===== src/rtl/otter_crypto_engine.sv =====
// Iterated rotate/xor/add block cipher: encrypt or decrypt one operand in ROUNDS cycles.
// Latency: DONE rises ROUNDS+1 edges after START is driven. START is ignored while BUSY or DONE; there is no backpressure.
module otter_crypto_engine #(
  parameter int DATA_W = 32,
  parameter int ROUNDS = 4,
  parameter int ROT    = 5
) (
  input  logic              CLK,
  input  logic              RST_N,
  input  logic              START,
  input  logic              MODE,
  input  logic [DATA_W-1:0] DIN,
  input  logic [DATA_W-1:0] KEY,
  output logic              BUSY,
  output logic              DONE,
  output logic [DATA_W-1:0] DOUT
);
  localparam int CW = (ROUNDS > 1) ? $clog2(ROUNDS) : 1;
  localparam logic [CW-1:0] LAST = CW'(ROUNDS - 1);

  typedef enum logic [1:0] {ST_IDLE, ST_RUN, ST_DONE} state_t;

  state_t            state, state_nxt;
  logic [CW-1:0]     cnt;
  logic [CW-1:0]     idx;
  logic [DATA_W-1:0] x_q, key_q, round_key, round_out;
  logic              mode_q;
  int unsigned       kshift;

  // Rotations through a doubled word so a zero shift needs no special case.
  function automatic logic [DATA_W-1:0] rotl(input logic [DATA_W-1:0] v, input int unsigned sh);
    logic [2*DATA_W-1:0] t;
    t = {v, v} << sh;
    return t[2*DATA_W-1:DATA_W];
  endfunction

  function automatic logic [DATA_W-1:0] rotr(input logic [DATA_W-1:0] v, input int unsigned sh);
    logic [2*DATA_W-1:0] t;
    t = {v, v} >> sh;
    return t[DATA_W-1:0];
  endfunction

  always_comb begin
    idx       = mode_q ? (LAST - cnt) : cnt;
    kshift    = 32'(idx) % 32'(DATA_W);
    round_key = rotl(key_q, kshift);
    if (mode_q)
      round_out = rotr(x_q - round_key, ROT) ^ round_key;
    else
      round_out = rotl(x_q ^ round_key, ROT) + round_key;
  end

  always_ff @(posedge CLK or negedge RST_N) begin
    if (!RST_N) state <= ST_IDLE;
    else        state <= state_nxt;
  end

  always_comb begin
    state_nxt = state;
    case (state)
      ST_IDLE: if (START) state_nxt = ST_RUN;
      ST_RUN:  if (cnt == LAST) state_nxt = ST_DONE;
      ST_DONE: state_nxt = ST_IDLE;
      default: state_nxt = ST_IDLE;
    endcase
  end

  always_ff @(posedge CLK or negedge RST_N) begin
    if (!RST_N) begin
      cnt    <= '0;
      x_q    <= '0;
      key_q  <= '0;
      mode_q <= 1'b0;
      DOUT   <= '0;
    end else begin
      case (state)
        ST_IDLE: begin
          if (START) begin
            x_q    <= DIN;
            key_q  <= KEY;
            mode_q <= MODE;
            cnt    <= '0;
          end
        end
        ST_RUN: begin
          x_q <= round_out;
          // Counter saturates on the final round so it never wraps.
          if (cnt == LAST) DOUT <= round_out;
          else             cnt  <= cnt + 1'b1;
        end
        default: ;
      endcase
    end
  end

  assign BUSY = (state == ST_RUN);
  assign DONE = (state == ST_DONE);

endmodule


===== config.mk =====
export PLATFORM = ihp-sg13g2
export DESIGN_NAME = otter_crypto_engine
export DESIGN_NICKNAME = d
export VERILOG_FILES = /design/src/rtl/otter_crypto_engine.sv
export SDC_FILE = /design/constraint.sdc
export NUM_CORES = 1
export LEC_CHECK = 0
export BUFFER_PORTS_ARGS = -buffer_cell sg13g2_buf_1
export CAP_MARGIN = 20
export CORE_ASPECT_RATIO = 0.8
export CORE_MARGIN = 22
export CORE_UTILIZATION = 45
export CTS_BUF_LIST = sg13g2_buf_8
export CTS_CLUSTER_DIAMETER = 120
export DETAILED_ROUTE_END_ITERATION = 7
export GPL_TIMING_DRIVEN = 0
export SKIP_CTS_REPAIR_TIMING = 1
export SLEW_MARGIN = 20
export SYNTH_ARGS = -nofsm -noshare
export SYNTH_HDL_FRONTEND = slang
export SYNTH_SLANG_ARGS = --single-unit

===== constraint.sdc =====
create_clock -name CLK -period 5.3 [get_ports CLK]
set_clock_uncertainty 0.2 [all_clocks]
set_input_delay 0.53 -clock CLK [delete_from_list [all_inputs] [get_ports CLK]]
set_output_delay 0.53 -clock CLK [all_outputs]
set_load 0.01 [all_outputs]

==> impl_results.md, run 1 <==
- Synth Cell Area: 17900 sq um
- Final setup fails: 0
- Final Hold Fails: 0
- Area of the multi-input gates: 11500 sq um
- Slew HR: 83.0%
- Row count: 47
- Initial Util: 45.3%
- Synth top area cells: dfrbpq_1, xnor2_1, o21ai_1, mux4_1, mux2_1
- Buf+Inv Stages, Crit Path: 10
- Biggest area consumer among synthesized cells: dfrbpq_1
- Bufs on Longest Clock Path: 2
- Ys flop type: dfrbpq_1
- Max-slew violations: 0
- GPL Wtd Cong: 0.531
- Final Net Count: 1576
- CP most frequent cell: a221oi_1
- Slowest cell delay on critical path: 320 ps
- Worst slew pin tran: 426 ps
- Initial drt markers: 739
- Largest net degree at the start of global routing: 17
- Syn Inst Count: 1294
- Highest Clock Rate: 200 MHz
- GRT overflow: 0
- Max Cap Viol: 0
- CP Data Required Time: 5210 ps
- RSZ-0062 raised after global routing: false
- Dpl cell area: 19300 sq um
- Final HPWL DP: 42200 microns
- GRT Total Usage: 11.4%
- Root buf cell: buf_8
- H-tree depth: 4
- Seq cells post-synth: 101
- Reg clk slew, reported paths: 40 ps
- Post-synth cell types: 37
- WL/cell: 33.8 microns
- Failing checks: fanout limit
- CP max-delay cell: buf_1
- Worst hold slack: 78.9 ps
- Fin crit share: 94.2%
- Die Ht: 223 microns
- Global-route wire length before repair: 76300 microns
- Initial antenna violation count: 0
- Antenna Cells: 0
- DRC errors left: 0
- Num CTS Buffers: 17
- WL final: 51300 microns
- HP Class: reg -> reg
- FF-to-FF Start: cnt[0]
- Yosys warns: 1
- Outcome: finished with violations
- Filler cells: 2423
- Die area: 59400 sq um
- Vias in the first global route: 10200
- Setup ws final: 307 ps
- CP Class: reg -> reg
- CTS tree: built
- Cell family with most CP delay: buffers and inverters
- Worst slack, placed: 210 ps
- Die X: 267 microns
- Post-route minimum period: 4990 ps
- TritonCTS Sinks: 101
- Ports: 102
- Sequential share of the synthesized area: 27.6%
- Vias: 10300
- Critical Path Fanout Max: 8
- Final instance area: 19800 sq um
- Setup TNS: 0 ps
- Max-fanout violation count: 1
- Share of the synthesized area in the top cell type: 27.6%
- Layout cell share with drive strength beyond 1: 3.69%
- Skew-Pair Late Insertion Delay: 250 ps
- Post-DRT Antenna Nets: 0
- Worst Setup End Kind: flop
- Drt first pass iters: 7
- Worst hold start: DOUT[11]
- Core Footprint: 39600 sq um
- I/O Buffers: 100
- Tapcells: 0
- CP arrival: 4900 ps
- Vias per Instance: 6.79
- Synthesis-to-finish area growth: 10.5%
- Register area: 4950 sq um
- Synthesized area per cell: 13.9 sq um
- Syn nets: 1362
- Startpoint types: flop
- Critical path launch point: cnt[0]
cells in the mapped netlist (3+ instances only):
cell type,n
o21ai_1,139
nand2_1,125
nor2_1,110
xnor2_1,104
a21oi_1,103
buf_1,101
dfrbpq_1,101
mux2_1,63
inv_1,48
nand2b_1,43
nor2b_1,35
xor2_1,35
a22oi_1,34
mux4_1,33
nand3_1,33
and2_1,29
nor3_1,29
a221oi_1,25
a21o_1,19
buf_2,15
nor4_1,14
or2_1,12
nand4_1,8
buf_8,7
and4_1,6
and3_1,4
a21oi_2,3
buf_16,3
buf_4,3
worst reg2reg max path, stage delays in order, from the launching register on:
cell and delay, ps:
dfrbpq_1 210, buf_16 90, buf_1 200, xor2_1 190
buf_8 120, buf_16 70, buf_2 200, buf_16 140
buf_1 320, nor3_1 130, nor4_1 130, buf_2 150
buf_1 230, a221oi_1 190, a221oi_1 250, nand2_1 110
a221oi_1 270, or4_1 190, nand3_1 110, a221oi_1 290
a21o_2 150, and3_1 140, buf_8 90, a21oi_2 30
nor3_2 160, mux2_2 240, and4_1 110, nor4_2 120
logic make-up (layout without fill, tap and decap cells):
group | count (synthesis) | count (layout) | synth area share (%)
buf+inv | 177 | 400 | 8.23
flops | 101 | 101 | 27.6
xor+xnor | 139 | 139 | 11.3
mux | 97 | 97 | 13.5
simple gates | 456 | 456 | 21.4
compound gates | 324 | 324 | 18.0
path summary, 6_finish.rpt:
check                      cells after the start       end  slack [ps]
max                                           27   x_q[30]         310
min in group asynchronous                      2    x_q[4]         550
min reg2reg                                    2  DOUT[11]          80
max reg2reg                                   27   x_q[30]         310
max in group asynchronous                      5    x_q[0]        3490
min                                            2  DOUT[11]          80
placed cells by master, fill, tap and decap left out, types with 34 or more instances in the layout:
cell type	instances
nand2b_1	43
mux2_1	63
nor2b_1	35
a22oi_1	34
nor2_1	110
xnor2_1	104
a21oi_1	103
nand2_1	125
o21ai_1	139
xor2_1	35
buf_1	294
dfrbpq_1	101
inv_1	59
through the flow:
| stage | utilization [%] | std cells |
|---|---|---|
| floorplan | - | 1294 |
| global placement | 47.1 | 1394 |
| detailed placement | 48.8 | 1486 |
| CTS | 50.0 | 1514 |
| global route | 50.1 | 1517 |
| finish | 50.1 | 1517 |
final cells by class:
cell class | instances | share of cell area (%)
buffer | 129 | 6.13
clock inverter | 11 | 0.302
inverter | 48 | 1.32
multi-input combinational | 1016 | 58.1
timing repair buffer | 195 | 7.16
clock buffer | 17 | 2.02
sequential | 101 | 25.0
state kept, by name, summed over array words and instances (netlist names):
register / count
mode_q: 1
cnt: 2
state: 2
x_q: 32
key_q: 32
DOUT: 32
routing by layer:
metal	up-vias	wire [microns]	global-route usage, %
Metal1	5006	-	-
Metal5	-	535	0.161
Metal4	45	2440	0.209
Metal2	4810	22500	25.2
Metal3	439	25700	20.5
Power of run 1 is not shown: default switching activity piles up to over one toggle a cycle in this logic, so the estimate is an artifact.
==> run 2: changes to the inputs <==
--- a/config.mk
+++ b/config.mk
@@ -9,11 +9,12 @@
 export CAP_MARGIN = 20
 export CORE_ASPECT_RATIO = 0.8
 export CORE_MARGIN = 22
-export CORE_UTILIZATION = 45
+export CORE_UTILIZATION = 55
 export CTS_BUF_LIST = sg13g2_buf_8
 export CTS_CLUSTER_DIAMETER = 120
 export DETAILED_ROUTE_END_ITERATION = 7
 export GPL_TIMING_DRIVEN = 0
+export PLACE_DENSITY = 0.75
 export SKIP_CTS_REPAIR_TIMING = 1
 export SLEW_MARGIN = 20
 export SYNTH_ARGS = -nofsm -noshare
==> run 2 against run 1 <==
  * The run still ends with fanout limit unresolved
  * First-iteration DRC count fell by 0.41%
  * Global-route usage up 1.2 points
  * Final area fell by 0.17%
  * Non-clock buffer count down 4
  * Critical path type unchanged
==> impl_results.md, run 2 (same netlist as run 1, synthesis figures left out) <==
- Core Footprint: 32000 sq um
- Die X: 246 microns
- Die area: 50500 sq um
- Tapcells: 0
- Startpoint types: flop
- WL/cell: 32.0 microns
- Largest net degree at the start of global routing: 17
- HP Class: reg -> reg
- Vias in the first global route: 10000
- Post-route minimum period: 5000 ps
- CP most frequent cell: o21ai_1
- Buf+Inv Stages, Crit Path: 8
- Cell family with most CP delay: compound AO/OA/AOI/OAI gates
- Initial Util: 56.0%
- Vias: 10200
- Critical Path Fanout Max: 8
- Setup TNS: 0 ps
- Drt first pass iters: 4
- Skew-Pair Late Insertion Delay: 240 ps
- Highest Clock Rate: 200 MHz
- CTS tree: built
- Initial antenna violation count: 0
- Layout cell share with drive strength beyond 1: 3.57%
- CP max-delay cell: a221oi_1
- Synthesis-to-finish area growth: 10.3%
- Max-slew violations: 0
- Reg2reg end: x_q[22]
- Max Cap Viol: 0
- Worst Setup EP: x_q[22]
- Num CTS Buffers: 17
- Reg2Reg Depth: 25
- Global-route wire length before repair: 72300 microns
- Ports: 102
- Commonest cells after routing, fill and taps aside: buf_1, o21ai_1, nand2_1, nor2_1, xnor2_1
- Root buf cell: buf_8
- Reg clk slew, reported paths: 40 ps
- Antenna Cells: 0
- Post-DRT Antenna Nets: 0
- Worst Setup End Kind: flop
- Slew HR: 83.8%
- Worst slew pin tran: 406 ps
- GRT Total Usage: 12.6%
- Slowest cell delay on critical path: 360 ps
- CP arrival: 4900 ps
- Final Net Count: 1572
- GPL Wtd Cong: 0.548
- Max-fanout violation count: 1
- Outcome: finished with violations
- GRT overflow: 0
- H-tree depth: 4
- Internal reg-to-reg setup slack: 300 ps
- Critical path launch point: cnt[0]
- RSZ-0062 raised after global routing: false
- Fin crit share: 94.3%
- FF-to-FF Start: cnt[0]
- WL final: 48400 microns
- Largest regs: DOUT x32, key_q x32, x_q x32
- Final instance area: 19800 sq um
- Die Ht: 205 microns
- CP Class: reg -> reg
- DRC errors left: 0
- WP depth: 25
- Vias per Instance: 6.72
- Final HPWL DP: 40200 microns
- Row count: 42
- Final setup fails: 0
- Failing checks: fanout limit
- Bufs on Longest Clock Path: 2
- Final Hold Fails: 0
- I/O Buffers: 100
- TritonCTS Sinks: 101
- Commonest non-fill, non-tap cell in the layout: buf_1
- CP Data Required Time: 5210 ps
- Initial drt markers: 736
- Dpl cell area: 19300 sq um
-- run 2: cell types whose count changed in the layout (fill, tap and decap cells not counted) --
| cell | change |
|---|---|
| buf_1 | -2 |
| buf_2 | -2 |
-- run 2: worst min path at each step --
stage          startpoint       end  cells past startpoint
3_5_place_dp     DOUT[15]  DOUT[15]                      2
2_1_floorplan    DOUT[22]  DOUT[22]                      2
5_1_grt           DOUT[7]   DOUT[7]                      2
6_report         DOUT[25]  DOUT[25]                      2
4_1_cts           DOUT[6]   DOUT[6]                      2
3_3_place_gp     DOUT[14]  DOUT[14]                      2
-- run 2: layer usage --
layer / routed length (microns) / GRT usage (%) / vias up
Metal1: - / - / 5003
Metal2: 20900 / 27.7 / 4643
Metal3: 24000 / 22.5 / 480
Metal4: 3030 / 0.594 / 38
Metal5: 417 / 0.203 / -
-- run 2: layout make-up --
type	count	area, sq um
buffer	129	1210
clock buffer	17	401
clock inverter	11	59.9
fill	1779	12200
inverter	48	261
multi-input combinational	1016	11500
sequential	101	4950
timing repair buffer	191	1390
-- run 2: tightest hold or removal path, delay by kind of cell (launching register included) --
kind | cells | cell delay, ps
flops | 1 | 180
simple gates | 1 | 40
compound gates | 1 | 40
-- run 2: metrics by stage --
stage          hold WS, ps  setup WS [ps]  utilization (%)  instances
6_report              79.7            304             61.8       1513
5_1_grt               93.7           32.0             61.8       1513
4_1_cts               83.7            376             61.8       1513
3_5_place_dp          74.9            396             60.3       1485
3_3_place_gp          69.2           1380             58.3       1394
2_1_floorplan         87.7           1840                -       1294
Power of run 2 is left out for the same reason.
